==> src/rtl/qam16_mapper_if.sv <==
// Bit-stream and symbol handshake bundle for the 16-QAM mapper.
// Both sides use valid/ready: a transfer happens on a rising clk edge where valid and ready are both 1.
interface qam16_mapper_if #(
    parameter int WIDTH = 16
);
    logic             bit_in;
    logic             bit_valid;
    logic             bit_last;
    logic             bit_ready;
    logic [WIDTH-1:0] in_phase;
    logic [WIDTH-1:0] quad_phase;
    logic             sym_valid;
    logic             sym_ready;
    logic             sym_last;
    logic             sym_pad;
    logic [15:0]      sym_count;

    modport master (
        output bit_in, bit_valid, bit_last, sym_ready,
        input  bit_ready, in_phase, quad_phase, sym_valid, sym_last, sym_pad, sym_count
    );

    modport slave (
        input  bit_in, bit_valid, bit_last, sym_ready,
        output bit_ready, in_phase, quad_phase, sym_valid, sym_last, sym_pad, sym_count
    );
endinterface

==> src/rtl/qam16_mapper.sv <==
// Serial-bit to 16-QAM symbol mapper: packs bits MSB first into nibbles, maps them
// to I/Q levels and queues {I,Q,last,pad} in a small FIFO for the IFFT loader.
module qam16_mapper #(
    parameter int WIDTH      = 16,
    parameter int FIFO_DEPTH = 4
) (
    input  logic             clk,
    input  logic             rst_n,
    qam16_mapper_if.slave    bus
);
    localparam int AW = $clog2(FIFO_DEPTH);

    typedef struct packed {
        logic [WIDTH-1:0] i;
        logic [WIDTH-1:0] q;
        logic             last;
        logic             pad;
    } sym_t;

    logic [1:0]  r_bit_cnt;
    logic [3:0]  r_nibble;
    logic [AW:0] r_wr_ptr;
    logic [AW:0] r_rd_ptr;
    logic [15:0] r_sym_count;
    sym_t        r_mem [FIFO_DEPTH];

    logic        w_full;
    logic        w_empty;
    logic        w_accept;
    logic        w_push;
    logic        w_pop;
    logic [3:0]  w_nibble;
    sym_t        w_sym;
    sym_t        w_head;

    function automatic logic [WIDTH-1:0] map_i(input logic [1:0] b);
        case (b)
            2'b00:   map_i = WIDTH'(16'h0014);
            2'b01:   map_i = WIDTH'(16'h000a);
            2'b10:   map_i = WIDTH'(16'h0028);
            default: map_i = WIDTH'(16'h001e);
        endcase
    endfunction

    function automatic logic [WIDTH-1:0] map_q(input logic [1:0] b);
        case (b)
            2'b00:   map_q = WIDTH'(16'h0028);
            2'b01:   map_q = WIDTH'(16'h001e);
            2'b10:   map_q = WIDTH'(16'h0014);
            default: map_q = WIDTH'(16'h000a);
        endcase
    endfunction

    // Extra pointer bit distinguishes full from empty when the indices match.
    assign w_full   = (r_wr_ptr[AW] != r_rd_ptr[AW]) && (r_wr_ptr[AW-1:0] == r_rd_ptr[AW-1:0]);
    assign w_empty  = (r_wr_ptr == r_rd_ptr);
    assign w_accept = bus.bit_valid && !w_full;
    assign w_push   = w_accept && ((r_bit_cnt == 2'd3) || bus.bit_last);
    assign w_pop    = !w_empty && bus.sym_ready;

    // Unfilled LSBs are already 0 because the nibble register clears on every push.
    always_comb begin
        w_nibble                    = r_nibble;
        w_nibble[2'd3 - r_bit_cnt]  = bus.bit_in;
    end

    assign w_sym  = {map_i(w_nibble[1:0]), map_q(w_nibble[3:2]), bus.bit_last, (r_bit_cnt != 2'd3)};
    assign w_head = r_mem[r_rd_ptr[AW-1:0]];

    always_ff @(posedge clk or negedge rst_n) begin
        if (!rst_n) begin
            r_bit_cnt   <= 2'd0;
            r_nibble    <= 4'd0;
            r_wr_ptr    <= '0;
            r_rd_ptr    <= '0;
            r_sym_count <= 16'd0;
        end else begin
            if (w_accept) begin
                if (w_push) begin
                    r_bit_cnt <= 2'd0;
                    r_nibble  <= 4'd0;
                end else begin
                    r_bit_cnt <= r_bit_cnt + 2'd1;
                    r_nibble  <= w_nibble;
                end
            end
            if (w_push) r_wr_ptr <= r_wr_ptr + 1'b1;
            if (w_pop) begin
                r_rd_ptr    <= r_rd_ptr + 1'b1;
                r_sym_count <= r_sym_count + 16'd1;
            end
        end
    end

    // Storage needs no reset: the head is masked whenever the FIFO is empty.
    always_ff @(posedge clk) begin
        if (w_push) r_mem[r_wr_ptr[AW-1:0]] <= w_sym;
    end

    assign bus.bit_ready  = !w_full;
    assign bus.sym_valid  = !w_empty;
    assign bus.in_phase   = w_empty ? '0 : w_head.i;
    assign bus.quad_phase = w_empty ? '0 : w_head.q;
    assign bus.sym_last   = w_empty ? 1'b0 : w_head.last;
    assign bus.sym_pad    = w_empty ? 1'b0 : w_head.pad;
    assign bus.sym_count  = r_sym_count;
endmodule
==> src/flat_wrapper.sv <==
// flat-port wrapper written by rule: the top's interface ports become plain ports
module qam16_mapper_flat 
#(
    parameter int WIDTH      = 16,
    parameter int FIFO_DEPTH = 4
)
  (clk, rst_n, bus_bit_in, bus_bit_valid, bus_bit_last, bus_sym_ready, bus_bit_ready, bus_in_phase, bus_quad_phase, bus_sym_valid, bus_sym_last, bus_sym_pad, bus_sym_count);
  qam16_mapper_if #(.WIDTH(WIDTH)) bus_i ();
  input  logic clk;
  input  logic rst_n;
  input wire logic [$bits(bus_i.bit_in)-1:0] bus_bit_in;
  input wire logic [$bits(bus_i.bit_valid)-1:0] bus_bit_valid;
  input wire logic [$bits(bus_i.bit_last)-1:0] bus_bit_last;
  input wire logic [$bits(bus_i.sym_ready)-1:0] bus_sym_ready;
  output wire logic [$bits(bus_i.bit_ready)-1:0] bus_bit_ready;
  output wire logic [$bits(bus_i.in_phase)-1:0] bus_in_phase;
  output wire logic [$bits(bus_i.quad_phase)-1:0] bus_quad_phase;
  output wire logic [$bits(bus_i.sym_valid)-1:0] bus_sym_valid;
  output wire logic [$bits(bus_i.sym_last)-1:0] bus_sym_last;
  output wire logic [$bits(bus_i.sym_pad)-1:0] bus_sym_pad;
  output wire logic [$bits(bus_i.sym_count)-1:0] bus_sym_count;
  assign bus_i.bit_in = bus_bit_in;
  assign bus_i.bit_valid = bus_bit_valid;
  assign bus_i.bit_last = bus_bit_last;
  assign bus_i.sym_ready = bus_sym_ready;
  assign bus_bit_ready = bus_i.bit_ready;
  assign bus_in_phase = bus_i.in_phase;
  assign bus_quad_phase = bus_i.quad_phase;
  assign bus_sym_valid = bus_i.sym_valid;
  assign bus_sym_last = bus_i.sym_last;
  assign bus_sym_pad = bus_i.sym_pad;
  assign bus_sym_count = bus_i.sym_count;
  qam16_mapper #(.WIDTH(WIDTH), .FIFO_DEPTH(FIFO_DEPTH)) u_core (.clk(clk), .rst_n(rst_n), .bus(bus_i));
endmodule
==> config.mk <==
export PLATFORM = asap7
export DESIGN_NAME = qam16_mapper_flat
export DESIGN_NICKNAME = d
export VERILOG_FILES = /design/src/rtl/qam16_mapper_if.sv /design/src/rtl/qam16_mapper.sv /design/src/flat_wrapper.sv
export SDC_FILE = /design/constraint.sdc
export NUM_CORES = 1
export LEC_CHECK = 0
export BUFFER_PORTS_ARGS = -buffer_cell BUFx2_ASAP7_75t_R
export CORE_MARGIN = 0.75
export CORE_UTILIZATION = 54
export CORNER = BC
export CTS_BUF_LIST = BUFx4_ASAP7_75t_R
export CTS_CLUSTER_DIAMETER = 10
export DETAILED_ROUTE_END_ITERATION = 10
export HOLD_SLACK_MARGIN = 3.0
export PLACE_DENSITY_LB_ADDON = 0.05
export SKIP_CTS_REPAIR_TIMING = 1
export SLEW_MARGIN = 20
export SYNTH_ARGS = -nofsm -noshare
export SYNTH_HDL_FRONTEND = slang
export SYNTH_SLANG_ARGS = --single-unit
==> constraint.sdc <==
# times in ps, capacitances in fF
create_clock -name clk -period 200 [get_ports clk]
set_clock_uncertainty 5 [all_clocks]
set_input_delay 10 -clock clk [delete_from_list [all_inputs] [get_ports clk]]
set_output_delay 10 -clock clk [all_outputs]
set_load 2 [all_outputs]
* Word level (Yosys, flattened, before mapping) *
Memories as Yosys holds them, arrays and structs flattened.
Cells that the tools add are included.

word-level totals
  register bits = 28
  latch bits = 0
  bits in writable memories = 56
  memory bits (read-only) = 0
  bits of input ports = 6
  output and inout port bits = 52
  word-level logic and storage cells = 45
  memories kept = 1

cells by class
  add/subtract/negate cells = 5
  multiply operators = 0
  divide/modulo/power cells = 0
  order comparisons = 2
  equality and inequality tests = 9
  shifts and indexed selects = 0
  muxes and demuxes = 13
  bitwise operators = 0
  reductions and logical operators = 10

memories
  name          words  bits a word  rd ports  clocked after memory_dff  wr ports  line                RTL
  u_core.r_mem  4      14           1         0                         1         qam16_mapper.sv:25  sym_t r_mem [FIFO_DEPTH];

operators with widths
  operator                                              number
  case mux 6 bit (3 select lines)                       2
  two-way mux 16 bit                                    2
  adder 16 x 1 -> 16 bit (second input constant)        1
  adder 3 x 1 -> 3 bit (second input constant)          2
  equality test 2 bit (second input constant)           3
  logical AND 1 bit                                     5
  two-way mux 1 bit                                     5
  bitwise mux 4 bit                                     1
  equality test 2 x 1 -> 1 bit (second input constant)  2
  zero test 2 bit                                       2
  two-way mux 4 bit                                     1
  equality test 3 bit                                   1
  < comparator 2 x 3 -> 1 bit (second input constant)   1
  adder 2 x 1 -> 2 bit (second input constant)          1
  demux 1 bit (select 2 bit)                            1
  equality test 2 bit                                   1
  >= comparator 2 x 1 -> 1 bit (second input constant)  1
  zero test 1 bit                                       2
  two-way mux 2 bit                                     1
  inequality test 2 bit (second input constant)         1
  subtractor 2 bit (first input constant)               1
  logical OR 1 bit                                      1
  inequality test 1 bit                                 1

* Logic depth before layout (Yosys ltp) *
Gate-level depths: netlist of run 1.

  depth in word-level cells = 8
  gate-level depth with buffers = 7
  gate-level depth less buffers = 4

* Least setup slack after synthesis of run 1 *
Ideal clock, no wire load.

  path kind = reg-to-reg
  from = reg u_core.r_sym_count[1] (netlist: u_core.bus.sym_count[1])
  to = reg u_core.r_sym_count[12] (netlist: u_core.bus.sym_count[12])
  library setup time = 15.3 ps
  arrival = 178.7 ps
  data required time = 179.7 ps
  setup slack = 1.0 ps
  cell stages (with the launch flop) = 6
  buffers on the path = 1
  period minus slack after synthesis = 199.0 ps
  cell sequence = DFFASRHQNx1 OR4x2 OR4x1 BUFx6f OR5x1 XNOR2x1

between the ends
  cells in the longest elaborated chain, start to end = 1

ends and longest elaborated chain
  element                 line                RTL
  start, declared         qam16_mapper.sv:24  logic [15:0] r_sym_count;
  start signal, assigned  qam16_mapper.sv:90  r_sym_count <= r_sym_count + 16'd1;
  adder 16 x 1 -> 16 bit  qam16_mapper.sv:90

No other way between the ends.
A chain may end at the register's enable or synchronous reset.

* Worst setup path in the final report of run 1 *
  from = reg u_core.r_rd_ptr[0]
  to = mem u_core.r_mem[3][6] (netlist name)

between the ends
  cells in the longest elaborated chain, start to end = 7

ends and longest elaborated chain
  element                                  line                RTL
  start, declared                          qam16_mapper.sv:23  logic [AW:0] r_rd_ptr;
  start signal, assigned                   qam16_mapper.sv:89  r_rd_ptr <= r_rd_ptr + 1'b1;
  equality test 2 bit                      qam16_mapper.sv:55  assign w_full = (r_wr_ptr[AW] != r_rd_ptr[AW]) && (r_wr_ptr[AW-1:0] == r_rd_ptr[AW-1:0]);
  logical AND 1 bit                        qam16_mapper.sv:55
  zero test 1 bit                          qam16_mapper.sv:57  assign w_accept = bus.bit_valid && !w_full;
  logical AND 1 bit                        qam16_mapper.sv:57
  logical AND 1 bit                        qam16_mapper.sv:58  assign w_push = w_accept && ((r_bit_cnt == 2'd3) || bus.bit_last);
  two-way mux 1 bit                        qam16_mapper.sv:97  if (w_push) r_mem[r_wr_ptr[AW-1:0]] <= w_sym;
  two-way mux 1 bit (implied by the code)  qam16_mapper.sv:97
  end, declared                            qam16_mapper.sv:25

No other way between the ends.

==> results.cfg, run 1 <==
[run_status]
outcome = finished, violations left
violations = setup timing

[floorplanning]
rows = 37
dieArea_um2 = 136
die_y_um = 11.7
io_pins = 58
die_x_um = 11.7
initial_core_util = 0.551
core_um2 = 101

[logic_synthesis]
ys_seq_elements = 68
ys_types = 32
avgSynthCellArea_um2 = 0.131
yosysSeqAreaShare = 0.398
synth_cells = 428
yosys-top-cells-area = DFFHQNx1 21%, DFFASRHQNx1 19%, OA21x2 8.8%
yosysWarningCount = 1
syn_area_um2 = 55.9
synth_area_leader_cell = DFFHQNx1
synth_top_area_share = 0.209

[critical_path]
r2r_start = u_core.r_rd_ptr[0]$_DFFE_PN0P_
cpMostUsedCell = BUFx6f
required_ps = 233
rr_worst_depth = 9
worst_setup_path_start_kind = flop
critPathTopFamily = buffers and inverters
critPathLaunch = u_core.r_rd_ptr[0]$_DFFE_PN0P_
crit_slowest_cell = DFFASRHQNx1
ff2ff_setup_slack_ps = -26
cp_num_buf_inv = 5
rr_endpoint = u_core.r_mem[3][6]$_DFFE_PP_
crit_end = u_core.r_mem[3][6]$_DFFE_PP_
path_class = reg2reg
critPathMaxFanout = 5
cp_cell_sequence = BUFx3 > XOR2x2 > BUFx3 > OA31x2 > BUFx6f > BUFx6f > BUFx6f > AO21x1 > OA21x2
arrival_ps = 259
critical_path_depth = 9
end_kind = flop
cpPeakStageDelay_ps = 52

[sta]
rsz0062_at_grt = true
finalSetupViolations = 70
fmax_mhz = 4430
final-hold-violation-count = 0
slew_headroom = 0.702
post-route-period-util = 1.13
timing.final.crit_period_ps = 226
finalMaxSlewViolations = 0
tns_ps = -1123
worst_pin_slew_ps = 95.4
fin_ws_ps = -25.7

[placed_design]
hpwl_um = 703
io_buffer_count = 35
placed_area_um2 = 60.9
place.gp.congestion = 0.543

[global_route]
gr-total-overflow = 0
grt.total_usage = 0.0905
grt_pass1_vias = 3409
grt_pass1_wl_mm = 1.60
grt_max_degree = 43

[clock_network]
cts_buffer_depth = 2
htree_levels = 3
cts_tree = done
numClockSinks = 68
clock_latency_ps = 48
numCtsBuffers = 9
root_buffer = BUFx4
cts.clk_slew.worst_paths_ps = 21

[detailed_routing]
m3_length_um = 541
avgRoutedWirePerCell_um = 1.88
drt-m2-wl_um = 464
drc = 0
vias_per_cell = 6.59
initialDrtViolationCount = 106
wl_m4_um = 100
ant_nets = 0
routed-via-count = 4022
routed_wl_mm = 1.14
dr.pass1.iters = 4

[power]
peakVddDrop_v = 0.0228
p_per_area_mw_per_mm2 = 57300
p_leak_uw = 0.0384

[layout]
drive_above_1_share = 0.442
fillers = 544
syn_to_final_growth_pct = 20.8
regArea_um2 = 22.3
design_area_um2 = 67.5
nets = 537
utilization = 0.666
antenna_cells = 0
multi_input_area_um2 = 28.0

[run]
drv_cap = 0

[worst_hold_path]
hp-class = in2async
## logic make-up after synthesis
| kind of cell | count (synthesis) | synth area share |
|---|---|---|
| AO/OA/AOI/OAI | 133 | 0.256 |
| XOR/XNOR | 30 | 0.0879 |
| buffers and inverters | 113 | 0.119 |
| flip-flops | 68 | 0.398 |
| other | 2 | 0.00156 |
| AND/OR/NAND/NOR | 82 | 0.137 |
## cell type report
type / count / area share
multi-input cells: 251 / 0.415
flip-flops and latches: 68 / 0.330
repair buffers: 90 / 0.130
inverters: 61 / 0.0399
tie cells: 50 / 0.0324
well taps: 74 / 0.0320
clock buffers: 10 / 0.0151
clock inverters: 6 / 0.00583
## metal layers
layer | GRT usage | vias to the layer above | part of all wire
M4 | 0.0219 | 47 | 0.087
M6 | 0 | 0 | 0
M5 | 0.0295 | 0 | 0.031
M2 | 0.223 | 2181 | 0.41
M1 | - | 1544 | -
M3 | 0.170 | 250 | 0.47
M7 | 0 | - | 0
## cell usage after synthesis
master,number
OAI21x1,9
NOR2x1,6
OR3x4,2
AO21x1,38
OAI22x1,1
OR2x2,2
BUFx2,46
AND2x2,10
OA211x2,24
OA21x2,48
TIELOx1,1
OA31x2,2
XOR2x2,5
XNOR2x1,7
BUFx6f,1
AND3x1,11
BUFx4f,2
AO31x2,3
AOI22x1,1
AOI21x1,7
INVx1,61
XNOR2x2,18
NAND2x2,2
DFFASRHQNx1,28
TIEHIx1,1
OR3x1,11
DFFHQNx1,40
OR4x1,2
OR4x2,6
BUFx3,3
NAND2x1,27
OR5x1,3
## how the worst min path moves through the flow
stage | slack [ps] | end | start | cells after the start
floorplan | -12 | u_core.bus.sym_count[0]$_DFFE_PN0P_ | rst_n | 0
finish | 2 | u_core.bus.sym_count[2]$_DFFE_PN0P_ | rst_n | 4
global placement | 22 | u_core.bus.sym_count[2]$_DFFE_PN0P_ | rst_n | 1
global route | 4 | u_core.r_nibble[3]$_DFFE_PN0P_ | bus_bit_valid | 5
CTS | -29 | u_core.bus.sym_count[2]$_DFFE_PN0P_ | rst_n | 1
detailed placement | 23 | u_core.bus.sym_count[2]$_DFFE_PN0P_ | rst_n | 1
## placed cells by master, fill, tap and decap left out, types with 7 or more instances in the layout
master,instances
AND2x2,10
AND3x1,11
AO21x1,38
AOI21x1,7
BUFx2,27
BUFx3,45
BUFx4,10
BUFx6f,14
DFFASRHQNx1,28
DFFHQNx1,40
INVx1,61
NAND2x1,25
OA211x2,24
OA21x2,48
OAI21x1,9
OR3x1,10
OR4x2,7
TIEHIx1,28
TIELOx1,22
XNOR2x1,7
XNOR2x2,18
## state kept, by name (all words and copies together), names as in the netlist
signal / flops
u_core.bus.sym_count: 16
u_core.r_mem: 40
u_core.r_nibble: 4
u_core.r_wr_ptr: 3
u_core.r_bit_cnt: 2
u_core.r_rd_ptr: 3
## through the flow
stage               total power (µW)  hold WS [ps]  setup WS (ps)  cells
floorplan                       2820         -11.9          0.964    476
global placement                3160          22.0           6.31    556
detailed placement              3180          22.9           4.21    556
CTS                             3480         -28.5          -42.4    572
global route                    3990          4.26          -28.8    610
finish                          3870          1.97          -25.7    610
## power by group
part / switching [µW] / internal [µW] / total [µW]
clock: 191 / 131 / 322
sequential: 166 / 914 / 1080
combinational: 1110 / 1360 / 2470
total: 1470 / 2410 / 3870
## worst reg2reg max path: cells and delay by family, from the launching register on
family | cells | stage delay, ps
AO/OA/AOI/OAI | 3 | 58
buffers and inverters | 5 | 76
flip-flops | 1 | 52
XOR/XNOR | 1 | 28
Note: power is estimated with default switching activity, not from simulation.
==> run 2: changes to the inputs <==
--- a/config.mk
+++ b/config.mk
@@ -6,8 +6,10 @@
 export NUM_CORES = 1
 export LEC_CHECK = 0
 export BUFFER_PORTS_ARGS = -buffer_cell BUFx2_ASAP7_75t_R
+export CELL_PAD_IN_SITES_DETAIL_PLACEMENT = 1
+export CELL_PAD_IN_SITES_GLOBAL_PLACEMENT = 2
 export CORE_MARGIN = 0.75
-export CORE_UTILIZATION = 54
+export CORE_UTILIZATION = 42
 export CORNER = BC
 export CTS_BUF_LIST = BUFx4_ASAP7_75t_R
 export CTS_CLUSTER_DIAMETER = 10
==> constraint.sdc (replaced) <==
# times in ps, capacitances in fF
create_clock -name clk -period 260 [get_ports clk]
set_clock_uncertainty 5 [all_clocks]
set_input_delay 13 -clock clk [delete_from_list [all_inputs] [get_ports clk]]
set_output_delay 13 -clock clk [all_outputs]
set_load 2 [all_outputs]
==> run 2 against run 1 <==
  * The flow now finishes without violations
  * Die area is 25% higher
  * Total power is 32% lower
  * Final cell count is 5.6% lower
  * Final area is 8.3% lower
  * Combinational power is 37% lower
  * Sequential power is 22% lower
  * Register-to-register slack better by 64 ps
  * Sequential share of layout area is 3.0 points higher
  * First-iteration DRC count is 34% lower
  * Flip-flop and latch count stayed put
  * Count of clock-buffer cells in the layout is 1 higher
  * Global-route usage is 0.60 points lower
  * Critical path type is now reg2out
  * Largest cell class unchanged
==> results.cfg, run 2 (synthesis results as in run 1) <==
[layout]
drive_above_1_share = 0.382
largest_register_ffs = 40
fillers = 902
antenna_cells = 0
final_common_cell = INVx1
multi_input_area_um2 = 26.9
syn_to_final_growth_pct = 10.7
nets = 493
regArea_um2 = 22.3
final_cell_mix = 63 x INVx1, 48 x OA21x2, 43 x BUFx2

[critical_path]
required_ps = 242
r2r_start = u_core.r_wr_ptr[2]$_DFFE_PN0P_
path_class = reg2out
worst_setup_path_start_kind = flop
end_kind = primary output
critPathMaxFanout = 42
critPathLaunch = u_core.r_rd_ptr[1]$_DFFE_PN0P_
arrival_ps = 228

[detailed_routing]
routed_wl_mm = 1.10
ant_nets = 0
routed-via-count = 3673
vias_per_cell = 6.38
avgRoutedWirePerCell_um = 1.91
drc = 0
initialDrtViolationCount = 70
dr.pass1.iters = 4

[sta]
finalSetupViolations = 0
final-hold-violation-count = 0
tns_ps = 0
fmax_mhz = 4070
post-route-period-util = 0.945
holdWs_ps = 6.74
slew_headroom = 0.674
worst_pin_slew_ps = 104
finalMaxSlewViolations = 0
rsz0062_at_grt = false
timing.final.crit_period_ps = 246

[clock_network]
htree_levels = 3
cts.clk_slew.worst_paths_ps = 16
numCtsBuffers = 9
numClockSinks = 68
root_buffer = BUFx4
cts_tree = done
clock_latency_ps = 47
cts_buffer_depth = 2

[floorplanning]
die_x_um = 13.0
rows = 42
initial_core_util = 0.429
die_y_um = 13.0
io_pins = 58
core_um2 = 130
dieArea_um2 = 170

[power]
peakVddDrop_v = 0.00930
p_leak_uw = 0.0330
p_per_area_mw_per_mm2 = 42500

[placed_design]
place.gp.congestion = 0.555
hpwl_um = 782
io_buffer_count = 35

[global_route]
gr-total-overflow = 0
grt_max_degree = 43
grt.total_usage = 0.0845
grt_pass1_vias = 3586
grt_pass1_wl_mm = 1.74

[run]
drv_cap = 0

[worst_hold_path]
hp-class = in2async

[run_status]
outcome = finished, final reports clean
-- run 2: stage by stage --
step / power (µW) / util / area (µm²) / setup WS (ps) / instances
global route: 2740 / 0.475 / 61.9 / 3.50 / 576
global placement: 2400 / 0.460 / 59.9 / 42.0 / 552
finish: 2630 / 0.475 / 61.9 / 14.2 / 576
CTS: 2650 / 0.470 / 61.3 / 12.9 / 568
floorplan: 2170 / - / 58.0 / 61.0 / 476
detailed placement: 2410 / 0.460 / 59.9 / 40.4 / 552
-- run 2: layout make-up --
type	count	area share
multi-input cells	245	0.434
flip-flops and latches	68	0.360
repair buffers	52	0.0652
inverters	61	0.0431
well taps	84	0.0396
tie cells	50	0.0353
clock buffers	11	0.0181
clock inverters	5	0.00447
-- run 2: power by group --
part           switching, µW  internal [µW]
Combinational            733            813
Clock                    142            107
Sequential               137            704
Total                   1010           1620
-- run 2: metal layers --
layer | wire (µm) | vias up | global-route usage | part of all wire
M1 | - | 1443 | - | -
M2 | 471 | 2052 | 0.192 | 0.43
M3 | 529 | 124 | 0.164 | 0.48
M4 | 57 | 50 | 0.0239 | 0.052
M5 | 41 | 2 | 0.0356 | 0.037
M6 | 0 | 2 | 0 | 0
M7 | 0 | - | 0 | 0
-- run 2: worst paths after layout --
path	cells past startpoint	end	slack (ps)
hold reg to reg	1	u_core.r_mem[1][9]$_DFFE_PP_	33
max in group asynchronous	4	u_core.bus.sym_count[11]$_DFFE_PN0P_	220
setup / recovery	4	bus_quad_phase[4]	14
hold / removal	4	u_core.bus.sym_count[0]$_DFFE_PN0P_	7
min in group clk	4	u_core.r_mem[3][1]$_DFFE_PP_	8
setup reg to reg	4	u_core.r_wr_ptr[2]$_DFFE_PN0P_	38
-- run 2: worst max-delay path, cell delays in order (launching register included) --
cell	delay, ps
DFFASRHQNx1	50
BUFx3	42
OA211x2	41
OA21x2	18
BUFx2	15
